This run uses the ASAP7 PDK with modified .lib files. The gates' delay, capacitance and power values were changed, so the results differ from those of the original ASAP7. The other PDK files (.lef, .gds, wire RC) are unchanged.

<file path="src/rtl/uart_tx_framer.sv">
// rtl/uart_tx_framer.sv - UART transmit framer: start bit, LSB-first payload, optional even parity, stop bits
//
// Purpose: serialises one DATA_BITS-wide payload per frame onto tx. Bit timing comes
// from an external baud pulse generator: baud_en starts it, and baud_pulse marks each
// bit-period boundary.
//
// Optional feature: define UART_TX_PARITY_EN to insert an even-parity bit after the payload.
//
// Ports:
//   clk        in   clock, rising edge
//   rst        in   asynchronous active-high reset
//   tx_data    in   payload, captured on acceptance (tx_valid && tx_ready)
//   tx_valid   in   upstream offers tx_data
//   tx_ready   out  high only while idle; a byte may be accepted
//   baud_en    out  enable for the baud pulse generator, high while a frame is in progress
//   baud_pulse in   one-cycle bit-period tick
//   tx         out  serial line, idle high
//   busy       out  a frame is in progress
module uart_tx_framer #(
    parameter int DATA_BITS = 8,
    parameter int STOP_BITS = 1
) (
    input  logic                 clk,
    input  logic                 rst,
    input  logic [DATA_BITS-1:0] tx_data,
    input  logic                 tx_valid,
    output logic                 tx_ready,
    output logic                 baud_en,
    input  logic                 baud_pulse,
    output logic                 tx,
    output logic                 busy
);

    localparam int CNT_W = (DATA_BITS > 1) ? $clog2(DATA_BITS) : 1;
    localparam logic [CNT_W-1:0] LAST_BIT = CNT_W'(DATA_BITS - 1);
    localparam logic STOP_LAST = 1'(STOP_BITS - 1);

    typedef enum logic [2:0] {
        S_IDLE,
        S_START,
        S_DATA,
`ifdef UART_TX_PARITY_EN
        S_PARITY,
`endif
        S_STOP
    } state_t;

    state_t               state_q, state_d;
    logic [DATA_BITS-1:0] shreg_q, shreg_d;
    logic [CNT_W-1:0]     bit_cnt_q, bit_cnt_d;
    logic                 stop_cnt_q, stop_cnt_d;
    logic                 tx_q, tx_d;
    logic                 tx_ready_q, tx_ready_d;
    logic                 baud_en_q, baud_en_d;
    logic                 busy_q, busy_d;
`ifdef UART_TX_PARITY_EN
    logic                 parity_q, parity_d;
`endif

    always_comb begin
        state_d    = state_q;
        shreg_d    = shreg_q;
        bit_cnt_d  = bit_cnt_q;
        stop_cnt_d = stop_cnt_q;
`ifdef UART_TX_PARITY_EN
        parity_d   = parity_q;
`endif
        case (state_q)
            S_IDLE: begin
                // baud_pulse is deliberately ignored here; only the handshake matters.
                if (tx_valid && tx_ready_q) begin
                    shreg_d    = tx_data;
                    bit_cnt_d  = '0;
                    stop_cnt_d = 1'b0;
`ifdef UART_TX_PARITY_EN
                    parity_d   = ^tx_data;
`endif
                    state_d    = S_START;
                end
            end
            S_START: begin
                if (baud_pulse) state_d = S_DATA;
            end
            S_DATA: begin
                if (baud_pulse) begin
                    shreg_d = shreg_q >> 1;
                    if (bit_cnt_q == LAST_BIT) begin
                        bit_cnt_d = '0;
`ifdef UART_TX_PARITY_EN
                        state_d   = S_PARITY;
`else
                        state_d   = S_STOP;
`endif
                    end else begin
                        bit_cnt_d = bit_cnt_q + 1'b1;
                    end
                end
            end
`ifdef UART_TX_PARITY_EN
            S_PARITY: begin
                if (baud_pulse) state_d = S_STOP;
            end
`endif
            S_STOP: begin
                if (baud_pulse) begin
                    if (stop_cnt_q == STOP_LAST) begin
                        stop_cnt_d = 1'b0;
                        state_d    = S_IDLE;
                    end else begin
                        stop_cnt_d = 1'b1;
                    end
                end
            end
            default: state_d = S_IDLE;
        endcase

        // Outputs are decoded from the next state so the registered line changes on the
        // same edge as the state: one cycle from acceptance to the start-bit edge.
        case (state_d)
            S_START:  tx_d = 1'b0;
            S_DATA:   tx_d = shreg_d[0];
`ifdef UART_TX_PARITY_EN
            S_PARITY: tx_d = parity_d;
`endif
            default:  tx_d = 1'b1;
        endcase
        tx_ready_d = (state_d == S_IDLE);
        busy_d     = (state_d != S_IDLE);
        // Leaving STOP always passes through one IDLE cycle with baud_en low, which
        // restarts the generator's phase for the next frame.
        baud_en_d  = (state_d != S_IDLE);
    end

    always_ff @(posedge clk or posedge rst) begin
        if (rst) begin
            state_q    <= S_IDLE;
            shreg_q    <= '0;
            bit_cnt_q  <= '0;
            stop_cnt_q <= 1'b0;
            tx_q       <= 1'b1;
            tx_ready_q <= 1'b0;
            baud_en_q  <= 1'b0;
            busy_q     <= 1'b0;
`ifdef UART_TX_PARITY_EN
            parity_q   <= 1'b0;
`endif
        end else begin
            state_q    <= state_d;
            shreg_q    <= shreg_d;
            bit_cnt_q  <= bit_cnt_d;
            stop_cnt_q <= stop_cnt_d;
            tx_q       <= tx_d;
            tx_ready_q <= tx_ready_d;
            baud_en_q  <= baud_en_d;
            busy_q     <= busy_d;
`ifdef UART_TX_PARITY_EN
            parity_q   <= parity_d;
`endif
        end
    end

    assign tx       = tx_q;
    assign tx_ready = tx_ready_q;
    assign baud_en  = baud_en_q;
    assign busy     = busy_q;

endmodule

</file>
<file path="config.mk">
export PLATFORM = asap7
export DESIGN_NAME = uart_tx_framer
export DESIGN_NICKNAME = d
export VERILOG_FILES = /design/src/rtl/uart_tx_framer.sv
export SDC_FILE = /design/constraint.sdc
export NUM_CORES = 1
export LEC_CHECK = 0
export BUFFER_PORTS_ARGS = -buffer_cell BUFx2_ASAP7_75t_R
export CORE_MARGIN = 1
export CORE_UTILIZATION = 58
export CORNER = TC
export DETAILED_ROUTE_END_ITERATION = 10
export PLACE_DENSITY_LB_ADDON = 0.12
export REMOVE_ABC_BUFFERS = 1
export SLEW_MARGIN = 20
export SYNTH_ARGS = -nofsm -noshare
export SYNTH_HDL_FRONTEND = slang
export SYNTH_SLANG_ARGS = --single-unit
export TC_NLDM_LIB_FILES = /design/modified/asap7sc7p5t_AO_RVT_TT_nldm_211120.lib /design/modified/asap7sc7p5t_INVBUF_RVT_TT_nldm_220122.lib /design/modified/asap7sc7p5t_OA_RVT_TT_nldm_211120.lib /design/modified/asap7sc7p5t_SIMPLE_RVT_TT_nldm_211120.lib /design/modified/asap7sc7p5t_SEQ_RVT_TT_nldm_220123.lib
</file>
<file path="constraint.sdc">
# times in ps, capacitances in fF
create_clock -name clk -period 510 [get_ports clk]
set_input_delay 25.5 -clock clk [delete_from_list [all_inputs] [get_ports clk]]
set_output_delay 25.5 -clock clk [all_outputs]
set_load 5 [all_outputs]
</file>
<file path="asap7_excerpts/config.mk">
# From asap7/config.mk (excerpt)
# A value set with ?= is a default, which the design's own settings replace.
export DONT_USE_CELLS          = *x1p*_ASAP7* *xp*_ASAP7*
export DONT_USE_CELLS          += SDF* ICG*
export PLACE_DENSITY ?= 0.60
export MIN_ROUTING_LAYER       ?= M2
export MIN_CLK_ROUTING_LAYER   ?= M4
export MAX_ROUTING_LAYER       ?= M7
</file>
<file path="asap7_excerpts/tech.lef">
# From asap7/lef/asap7_tech_1x_201209.lef (excerpt)
LAYER M1
  TYPE ROUTING ;
  DIRECTION VERTICAL ;
  PITCH 0.036 ;
  WIDTH 0.018 ;
END M1
LAYER M2
  TYPE ROUTING ;
  DIRECTION HORIZONTAL ;
  WIDTH 0.018 ;
  PITCH 0.045 0.036 ;
END M2
LAYER M3
  TYPE ROUTING ;
  DIRECTION VERTICAL ;
  PITCH 0.036 ;
  WIDTH 0.018 ;
END M3
LAYER M4
  TYPE ROUTING ;
  DIRECTION HORIZONTAL ;
  PITCH 0.048 ;
  WIDTH 0.024 ;
END M4
LAYER M5
  TYPE ROUTING ;
  DIRECTION VERTICAL ;
  PITCH 0.048 ;
  WIDTH 0.024 ;
END M5
LAYER M6
  TYPE ROUTING ;
  DIRECTION HORIZONTAL ;
  PITCH 0.064 ;
  WIDTH 0.032 ;
END M6
LAYER M7
  TYPE ROUTING ;
  DIRECTION VERTICAL ;
  PITCH 0.064 ;
  WIDTH 0.032 ;
  TYPE ROUTING ;
  DIRECTION VERTICAL ;
END M7
# From asap7/lef/asap7sc7p5t_28_R_1x_220121a.lef (excerpt)
SITE asap7sc7p5t
  CLASS CORE ;
  SIZE 0.054 BY 0.270 ;
END asap7sc7p5t
</file>
<file path="asap7_excerpts/setRC.tcl">
# From asap7/setRC.tcl (excerpt)
# Resistance in kohm and capacitance in fF, per um of wire. Final timing uses extracted values instead.
set_layer_rc -layer M2 -resistance 4.62311E-02 -capacitance 1.84542E-01
set_layer_rc -layer M3 -resistance 3.63251E-02 -capacitance 1.53955E-01
set_layer_rc -layer M4 -resistance 2.03083E-02 -capacitance 1.89434E-01
set_layer_rc -layer M5 -resistance 1.93005E-02 -capacitance 1.71593E-01
set_layer_rc -layer M6 -resistance 1.18619E-02 -capacitance 1.76146E-01
set_layer_rc -layer M7 -resistance 1.25311E-02 -capacitance 1.47030E-01
set_wire_rc -signal -resistance 3.23151E-02 -capacitance 1.73323E-01
set_wire_rc -clock -resistance 5.13971E-02 -capacitance 1.44549E-01
</file>
<file path="asap7_excerpts/modified/cells.lib">
/* modified .lib (not the original values) */
/* An excerpt, not the whole library; the values are the modified ones that the flow read. Cells:
   for some kinds of gate, the type with the most total area after synthesis. It also covers part of
   the worst setup path after layout. Some of that path's arcs have their delay table, with only the
   index points near the path's slews and loads. Of an arc's conditions, only those that set its
   delay on the path are kept. The other tables are samples, cut to their first index points. Units
   and nominal conditions, the same in each file, are given once. Everything else is left out. */
/* /design/modified/asap7sc7p5t_AO_RVT_TT_nldm_211120.lib (modified) */
library (asap7sc7p5t_AO_RVT_TT_nldm_211120) {
  delay_model : table_lookup;
  capacitive_load_unit (1,ff);
  leakage_power_unit : "1pW";
  time_unit : "1ps";
  voltage_unit : "1V";
  nom_voltage : 0.7;
  lu_table_template (delay_template_7x7_x1) {
    variable_1 : input_net_transition;
    variable_2 : total_output_net_capacitance;
  }
  power_lut_template (power_template_7x7_x1) {
    variable_1 : input_transition_time;
    variable_2 : total_output_net_capacitance;
  }
  cell (AO22x1_ASAP7_75t_R) {
    area : 0.13122;
    leakage_power () {
      value : 106.385;
    }
    pin (Y) {
      direction : output;
      function : "(A1 * A2) + (B1 * B2)";
      max_capacitance : 46.08;
      internal_power () {
        related_pin : "B2";
        when : "(!A1 * !A2 * B1)";
        rise_power (power_template_7x7_x1) {
          index_1 ("5, 10");
          index_2 ("0.72, 1.44");
          values ( \
            "0.131761, 0.137161", \
            "0.128168, 0.133017" \
          );
        }
      }
    }
    pin (A1) {
      direction : input;
      capacitance : 0.388217;
    }
    pin (A2) {
      direction : input;
      capacitance : 0.424919;
    }
    pin (B1) {
      direction : input;
      capacitance : 0.412809;
    }
    pin (B2) {
      direction : input;
      capacitance : 0.44038;
    }
  }
  cell (AO22x2_ASAP7_75t_R) {
    area : 0.1458;
    pin (Y) {
      direction : output;
      function : "(A1 * A2) + (B1 * B2)";
      max_capacitance : 92.16;
      timing () {
        related_pin : "B1";
        timing_sense : positive_unate;
        timing_type : combinational;
        when : "(!A1 * A2 * B2)";
        cell_fall (delay_template_7x7_x1) {
          index_1 ("40, 80");
          index_2 ("1.44, 2.88, 5.76");
          values ( \
            "50.6391, 55.4428, 63.2185", \
            "64.0678, 69.0615, 77.1718" \
          );
        }
      }
    }
    pin (A1) {
      direction : input;
      capacitance : 0.530602;
    }
    pin (A2) {
      direction : input;
      capacitance : 0.581025;
    }
    pin (B1) {
      direction : input;
      capacitance : 0.567953;
    }
    pin (B2) {
      direction : input;
      capacitance : 0.608287;
    }
  }
}
/* /design/modified/asap7sc7p5t_INVBUF_RVT_TT_nldm_220122.lib (modified) */
library (asap7sc7p5t_INVBUF_RVT_TT_nldm_211120) {
  lu_table_template (delay_template_7x7_x1) {
    variable_1 : input_net_transition;
    variable_2 : total_output_net_capacitance;
  }
  power_lut_template (power_template_7x7_x1) {
    variable_1 : input_transition_time;
    variable_2 : total_output_net_capacitance;
  }
  cell (BUFx6f_ASAP7_75t_R) {
    area : 0.1458;
    leakage_power () {
      value : 302.861;
    }
    pin (Y) {
      direction : output;
      function : "A";
      max_capacitance : 184.32;
      timing () {
        related_pin : "A";
        timing_sense : positive_unate;
        timing_type : combinational;
        cell_rise (delay_template_7x7_x1) {
          index_1 ("5, 10");
          index_2 ("2.88, 5.76");
          values ( \
            "20.7113, 24.1257", \
            "23.1521, 26.5593" \
          );
        }
      }
    }
    pin (A) {
      direction : input;
      capacitance : 1.59982;
    }
  }
  cell (INVx1_ASAP7_75t_R) {
    area : 0.04374;
    leakage_power () {
      value : 49.624;
    }
    pin (Y) {
      direction : output;
      function : "!A";
      max_capacitance : 46.08;
      timing () {
        related_pin : "A";
        timing_sense : negative_unate;
        timing_type : combinational;
        cell_rise (delay_template_7x7_x1) {
          index_1 ("5, 10, 20");
          index_2 ("0.72, 1.44");
          values ( \
            "7.66694, 10.9238", \
            "9.65629, 12.8936", \
            "12.8685, 16.9481" \
          );
        }
      }
      internal_power () {
        related_pin : "A";
        rise_power (power_template_7x7_x1) {
          index_1 ("5, 10");
          index_2 ("0.72, 1.44");
          values ( \
            "0.0972608, 0.0998056", \
            "0.0929896, 0.0953904" \
          );
        }
      }
    }
    pin (A) {
      direction : input;
      capacitance : 0.750113;
    }
  }
}
/* /design/modified/asap7sc7p5t_OA_RVT_TT_nldm_211120.lib (modified) */
library (asap7sc7p5t_OA_RVT_TT_nldm_211120) {
  lu_table_template (delay_template_7x7_x1) {
    variable_1 : input_net_transition;
    variable_2 : total_output_net_capacitance;
  }
  cell (OA31x2_ASAP7_75t_R) {
    area : 0.2187;
    leakage_power () {
      value : 124.229;
    }
    pin (Y) {
      direction : output;
      function : "(A1 * B1) + (A2 * B1) + (A3 * B1)";
      max_capacitance : 92.16;
      timing () {
        related_pin : "A1";
        timing_sense : positive_unate;
        timing_type : combinational;
        cell_rise (delay_template_7x7_x1) {
          index_1 ("5, 10");
          index_2 ("1.44, 2.88, 5.76");
          values ( \
            "28.2687, 32.3634, 39.2426", \
            "29.7261, 33.813, 40.7062" \
          );
        }
      }
    }
    pin (A1) {
      direction : input;
      capacitance : 0.872938;
    }
    pin (A2) {
      direction : input;
      capacitance : 0.877454;
    }
    pin (A3) {
      direction : input;
      capacitance : 1.053;
    }
    pin (B1) {
      direction : input;
      capacitance : 0.496782;
    }
  }
}
/* /design/modified/asap7sc7p5t_SIMPLE_RVT_TT_nldm_211120.lib (modified) */
library (asap7sc7p5t_SIMPLE_RVT_TT_nldm_211120) {
  lu_table_template (delay_template_7x7_x1) {
    variable_1 : input_net_transition;
    variable_2 : total_output_net_capacitance;
  }
  cell (AND3x2_ASAP7_75t_R) {
    area : 0.10206;
    leakage_power () {
      value : 70.6382;
    }
    pin (Y) {
      direction : output;
      function : "(A * B * C)";
      max_capacitance : 92.16;
    }
    pin (A) {
      direction : input;
      capacitance : 0.749882;
    }
    pin (B) {
      direction : input;
      capacitance : 0.699522;
    }
    pin (C) {
      direction : input;
      capacitance : 0.741825;
    }
  }
  cell (AND4x2_ASAP7_75t_R) {
    area : 0.11664;
    pin (Y) {
      direction : output;
      function : "(A * B * C * D)";
      max_capacitance : 92.16;
      timing () {
        related_pin : "B";
        timing_sense : positive_unate;
        timing_type : combinational;
        cell_rise (delay_template_7x7_x1) {
          index_1 ("40, 80, 160");
          index_2 ("5.76, 11.52");
          values ( \
            "69.4365, 85.9812", \
            "79.4365, 96.204", \
            "94.03, 110.985" \
          );
        }
      }
    }
    pin (A) {
      direction : input;
      capacitance : 0.75451;
    }
    pin (B) {
      direction : input;
      capacitance : 0.699967;
    }
    pin (C) {
      direction : input;
      capacitance : 0.696827;
    }
    pin (D) {
      direction : input;
      capacitance : 0.718586;
    }
  }
  cell (NAND2x1_ASAP7_75t_R) {
    area : 0.08748;
    leakage_power () {
      value : 75.7255;
    }
    pin (Y) {
      direction : output;
      function : "(!A) + (!B)";
      max_capacitance : 46.08;
      timing () {
        related_pin : "A";
        timing_sense : negative_unate;
        timing_type : combinational;
        cell_rise (delay_template_7x7_x1) {
          index_1 ("5, 10");
          index_2 ("0.72, 1.44, 2.88");
          values ( \
            "15.0468, 19.3449, 27.7281", \
            "17.5341, 21.9733, 30.3285" \
          );
        }
      }
    }
    pin (A) {
      direction : input;
      capacitance : 1.35655;
    }
    pin (B) {
      direction : input;
      capacitance : 1.35675;
    }
  }
  cell (NOR2x2_ASAP7_75t_R) {
    area : 0.1458;
    leakage_power () {
      value : 164.126;
    }
    pin (Y) {
      direction : output;
      function : "(!A * !B)";
      max_capacitance : 92.16;
      timing () {
        related_pin : "B";
        timing_sense : negative_unate;
        timing_type : combinational;
        cell_fall (delay_template_7x7_x1) {
          index_1 ("20, 40, 80");
          index_2 ("5.76, 11.52, 23.04");
          values ( \
            "22.0183, 32.3819, 53.0259", \
            "28.9771, 40.2683, 60.8202", \
            "38.8122, 53.776, 76.9278" \
          );
        }
      }
    }
    pin (A) {
      direction : input;
      capacitance : 2.66449;
    }
    pin (B) {
      direction : input;
      capacitance : 2.83015;
    }
  }
  cell (OR3x1_ASAP7_75t_R) {
    area : 0.08748;
    leakage_power () {
      value : 92.8593;
    }
    pin (Y) {
      direction : output;
      function : "(A) + (B) + (C)";
      max_capacitance : 46.08;
      timing () {
        related_pin : "A";
        timing_sense : positive_unate;
        timing_type : combinational;
        cell_rise (delay_template_7x7_x1) {
          index_1 ("5, 10, 20");
          index_2 ("0.72, 1.44, 2.88");
          values ( \
            "10.9099, 13.4193, 18.1882", \
            "12.2839, 14.7886, 19.565", \
            "14.6414, 17.1522, 21.9339" \
          );
        }
      }
    }
    pin (A) {
      direction : input;
      capacitance : 0.692066;
    }
    pin (B) {
      direction : input;
      capacitance : 0.647083;
    }
    pin (C) {
      direction : input;
      capacitance : 0.647417;
    }
  }
  cell (TIEHIx1_ASAP7_75t_R) {
    area : 0.04374;
    leakage_power () {
      value : 0.482258;
    }
    pin (H) {
      direction : output;
      function : "1";
    }
  }
}
/* /design/modified/asap7sc7p5t_SEQ_RVT_TT_nldm_220123.lib (modified) */
library (asap7sc7p5t_SEQ_RVT_TT_nldm_220123) {
  lu_table_template (delay_template_7x7) {
    variable_1 : input_net_transition;
    variable_2 : total_output_net_capacitance;
  }
  power_lut_template (passive_power_template_7x1) {
    variable_1 : input_transition_time;
  }
  cell (DFFASRHQNx1_ASAP7_75t_R) {
    area : 0.37908;
    leakage_power () {
      value : 144.278;
    }
    pin (QN) {
      direction : output;
      function : "IQN";
      max_capacitance : 46.08;
      timing () {
        related_pin : "CLK";
        timing_sense : non_unate;
        timing_type : rising_edge;
        cell_rise (delay_template_7x7) {
          index_1 ("40, 80, 160");
          index_2 ("5.76, 11.52");
          values ( \
            "73.6156, 93.521", \
            "80.0955, 100.015", \
            "88.8995, 108.78" \
          );
        }
      }
    }
    pin (CLK) {
      direction : input;
      capacitance : 0.481415;
      internal_power () {
        when : "(!D * !RESETN * !SETN * !QN)";
        rise_power (passive_power_template_7x1) {
          index_1 ("5, 10, 20");
          values ( \
            "0.37649, 0.372392, 0.365511" \
          );
        }
      }
    }
    pin (D) {
      direction : input;
      capacitance : 0.584146;
    }
    pin (RESETN) {
      direction : input;
      capacitance : 0.769382;
    }
    pin (SETN) {
      direction : input;
      capacitance : 1.12263;
    }
    ff (IQN,IQNN) {
      clear : "!SETN";
      clocked_on : "CLK";
      next_state : "!D";
      preset : "!RESETN";
    }
  }
}
</file>
Results with the modified .lib:
# The excerpt's cells in the synthesized netlist
[synth_cell_usage]
columns = ["lib_cell", "n", "area_um2"]
rows = [
  ["DFFASRHQNx1", 16, 6.065],
  ["AO22x1", 6, 0.787],
  ["INVx1", 16, 0.700],
  ["NAND2x1", 4, 0.350],
  ["BUFx6f", 2, 0.292],
  ["OR3x1", 3, 0.262],
  ["OA31x2", 1, 0.219],
  ["AND3x2", 2, 0.204],
  ["AO22x2", 1, 0.146],
  ["NOR2x2", 1, 0.146],
  ["AND4x2", 1, 0.117],
  ["TIEHIx1", 1, 0.044],
  ["types not in the excerpt (15)", 25, 2.449],
  ["all cells", 79, 11.781],
]

# Cell delays on the worst setup path of the routed design
# Extracted parasitics: loads include the wires, and delays are computed at the effective capacitance, not at the whole load.
[layout_launch]
path_type = "reg2reg"
launch_clk_at_ps = 66.6
[layout_arcs]
columns = ["lib_cell", "pins", "edge_in_out", "input_wire_delay_ps", "input_transition_ps", "fanout", "load_cap_fF", "cell_delay_ps", "t_out_ps"]
rows = [
  ["DFFASRHQNx1", "CLK->QN", "rise->rise", 0.0, 42.4, 7, 6.57, 76.6, 143.2],
  ["AND4x2", "B->Y", "rise->rise", 0.4, 58.9, 11, 9.76, 84.9, 228.6],
  ["NOR2x2", "B->Y", "rise->fall", 1.2, 71.2, 8, 5.98, 37.0, 266.8],
  ["AO22x2", "B1->Y", "fall->fall", 0.4, 41.5, 1, 0.65, 48.5, 315.7],
]
[layout_capture]
arrival_time_ps = 315.7
required_time_ps = 573.0
slack_ps = 257.3

Results with the modified .lib:
==> summary.txt <==
================================================================================
Status                                                              finished clean
Crit. End Element                                                           flop
Number of distinct library cells after synthesis                              27
Register bit total from synthesis                                             16
Vias in the first global route                                               770
GR Layer Usage M4                                                         3.000%
Ratio of cells with drive above 1 in the final layout                     34.82%
CP Max Fanout                                                                 11
Setup slack of the critical path after layout                           257.3 ps
Prevailing post-synth register cell                                  DFFASRHQNx1
Start of the worst register-to-register path                        state_q[1]$_DFF_PP0_
Synthesis-to-finish area growth                                           23.76%
Type of the setup path with the least slack                         flop to flop
GR Layer Usage M2                                                         12.95%
Hold Violations, Final                                                         0
Postcts setup bufs                                                             0
Vias                                                                         793
Share of Yosys cell area claimed by the top area cell type                51.49%
Total power after layout                                             0.0002077 W
Utilization of the core after routing                                     76.22%
Data arrival, critical path                                               316 ps
Maximum clock frequency                                                3.958 GHz
Max_slew headroom                                                         51.76%
Count of unresolved DRC violations after routing                               0
Initial DRT Pass Iterations                                                    2
Pin slew with the least headroom to its limit                           154.4 ps
Share of the cycle needed by the critical path after routing              49.54%
Total negative setup slack                                                  0 ps
Share of power burned in combinational logic                               42.8%
Standby leakage power                                                   6.382 nW
Synthesis Warnings                                                             1
Hold Worst Slack                                                        5.400 ps
Clock latency on the worst-skew pair                                       67 ps
Maximum ir drop on the vdd rail                                         4.529 mV
Maximum level of the CTS H-tree                                                1
DP HPWL                                                                 139.3 µm
Layout net count                                                             125
Number of pins exceeding their max-slew limit in the final report              0
Global-route M3 utilization                                               10.79%
Maximum number of pins on one net before global-route repair                  17
DIE HEIGHT                                                              6.506 µm
Syn Std Cell Area                                                      11.78 µm²
Post-DRT Antenna Nets                                                          0
Clock tree root driver cell                                                BUFx2
Clock-pin slew on the worst setup and hold paths                           42 ps
Sequential-to-total area share from yosys stat                            51.49%
Top Ports                                                                     16
TritonCTS Buffers                                                              3
Routed length per instance                                              1.243 µm
Overall track demand over capacity in global routing                      5.960%
Detailed Route WL                                                         179 µm
Post-route clock skew                                                   5.826 ps
Async set-reset flop share out of synthesis                               100.0%
Mapped Cells                                                                  79
Clock network fraction of design power                                     11.5%
Starting Density                                                          61.59%
CTS sink cnt                                                                  16
Residual overflow from global routing                                          0
DR iter-0 viols                                                               16
Area of the core                                                       19.13 µm²
Diodes inserted                                                                0
Switching component of the power                                    0.00007251 W
Worst R2R Path Depth                                                           3
CTS tree                                                                    done
Wire length of the first global-routing pass                              316 µm
Cell taking the most area after synthesis                            DFFASRHQNx1
Average footprint of a synthesized cell                               0.1491 µm²
Most used routing layer in global routing                                     M2
Critical R2R Capture                                                shreg_q[7]$_DFFE_PP0P_
Final RePlAce weighted congestion                                         0.4984
Maximum Capacitance Violations                                                 0
Cell internal power dissipation                                      0.0001352 W
Pre-CTS setup slack                                                     265.1 ps
Proportion of power drawn by flip-flops and latches                        45.7%
Unrepaired setup endpoints after global routing                               no
Slack of the worst reg-to-reg path                                        257 ps
Number of buffers inserted by port buffering                                  15
Die width                                                               6.506 µm
Path class of the lowest-slack min-delay path                       input port to asynchronous set/reset pin
Post-layout min period                                                  252.7 ps
Clock buffer depth                                                             2
Nature of the critical path startpoint                                      flop
Worst Path Required                                                       573 ps
Full die area                                                          42.33 µm²
Cell Rows                                                                     16
Setup Viol. Count Final                                                        0
Dominant cells by area after synthesis                              DFFASRHQNx1 51%, AO22x1 6.7%, INVx1 5.9%, AO21x2 4.3%, AO21x1 3.0%
Top post-synthesis cells by count                                   16 x DFFASRHQNx1, 16 x INVx1, 6 x AO22x1
Routed via count divided by cell count                                     5.507
Pwr Density                                                         14250 mW/mm²
Net Sw Frac                                                               34.91%
================================================================================
[layer usage]
layer / vias to the layer above / routed length [µm]
M1: 312 / -
M2: 427 / 70
M3: 45 / 81
M4: 9 / 19
M5: 0 / 8
M6: 0 / 0
M7: - / 0
[how the worst max path moves through the flow]
stage	to	depth (start not counted)	start	slack [ps]
after global placement	shreg_q[6]$_DFFE_PP0P_	4	state_q[1]$_DFF_PP0_	266
after CTS	shreg_q[7]$_DFFE_PP0P_	3	state_q[1]$_DFF_PP0_	259
final	shreg_q[7]$_DFFE_PP0P_	3	state_q[1]$_DFF_PP0_	257
after global routing	shreg_q[7]$_DFFE_PP0P_	3	state_q[1]$_DFF_PP0_	248
after floorplan	bit_cnt_q[1]$_DFFE_PP0P_	4	state_q[1]$_DFF_PP0_	275
after detailed placement	shreg_q[4]$_DFFE_PP0P_	4	state_q[1]$_DFF_PP0_	265
[cells in the final DEF, fill, tap and decap left out]
cell type / synthesis / final
NOR2x2: 1 / 1
AO21x2: 5 / 5
AO21x1: 4 / 4
INVx3: 1 / 1
INVx2: 1 / 1
AND4x2: 1 / 1
AOI21x1: 1 / 1
NOR2x1: 1 / 1
INVx1: 16 / 16
AND5x1: 1 / 1
AND3x2: 2 / 2
OR5x1: 1 / 1
NAND2x1: 4 / 4
TIEHIx1: 1 / 16
BUFx5: 0 / 1
OR4x1: 1 / 1
BUFx2: 1 / 20
OR4x2: 1 / 1
OR2x2: 2 / 2
OA31x2: 1 / 1
AND2x2: 2 / 2
OR3x1: 3 / 3
AO22x1: 6 / 6
AND3x1: 1 / 1
AOI22x1: 2 / 2
AO22x2: 1 / 1
DFFASRHQNx1: 16 / 16
[per-stage QoR]
stage,std cells,area (µm²)
6_report,144,14.58
5_1_grt,144,14.58
4_1_cts,144,14.58
3_5_place_dp,138,14.10
3_3_place_gp,138,14.10
2_1_floorplan,91,12.07
[registers in the layout, summed over array words and instances (netlist names)]
name / flops
bit_cnt_q: 3
busy: 1
shreg_q: 8
state_q: 2
tx: 1
tx_ready: 1
[final cells by class]
class | count | area (µm²)
Clock buffer | 4 | 0.3353
Fill cell | 102 | 4.549
Inverter | 18 | 0.8311
Multi-Input combinational cell | 41 | 4.476
Sequential cell | 16 | 6.065
Tap cell | 32 | 0.9331
Tie cell | 16 | 0.6998
Timing Repair Buffer | 17 | 1.239
[cells by family after synthesis]
kind of cell,Yosys count,share of synthesized area [%]
AOI/OAI and AO/OA,20,20.54
buffers and inverters,21,10.15
DFF,16,51.49
other,1,0.3713
and+or+nand+nor,21,17.45
[critical path, cell delays in order, from the launching register on]
cell         delay [ps]
DFFASRHQNx1          77
AND4x2               85
NOR2x2               37
AO22x2               49
[what timing repair did]
action                                 CTS  global route
endpoints found under the hold margin    2             0
resized for setup                        0             0
setup endpoints to repair                0             0
hold buffers                             2             0
[power by group through the flow]
stage | Clock, W | Combinational (W) | Sequential [W]
after floorplan | 0 | 0.0000755 | 0.0000956
after global placement | 0 | 0.0000875 | 0.0000969
final | 0.0000238 | 0.0000889 | 0.0000950
after global routing | 0.0000251 | 0.0000930 | 0.0000962
after detailed placement | 0 | 0.0000883 | 0.0000970
after CTS | 0.0000236 | 0.0000890 | 0.0000950
No activity file was read; power rests on OpenSTA's default activity.
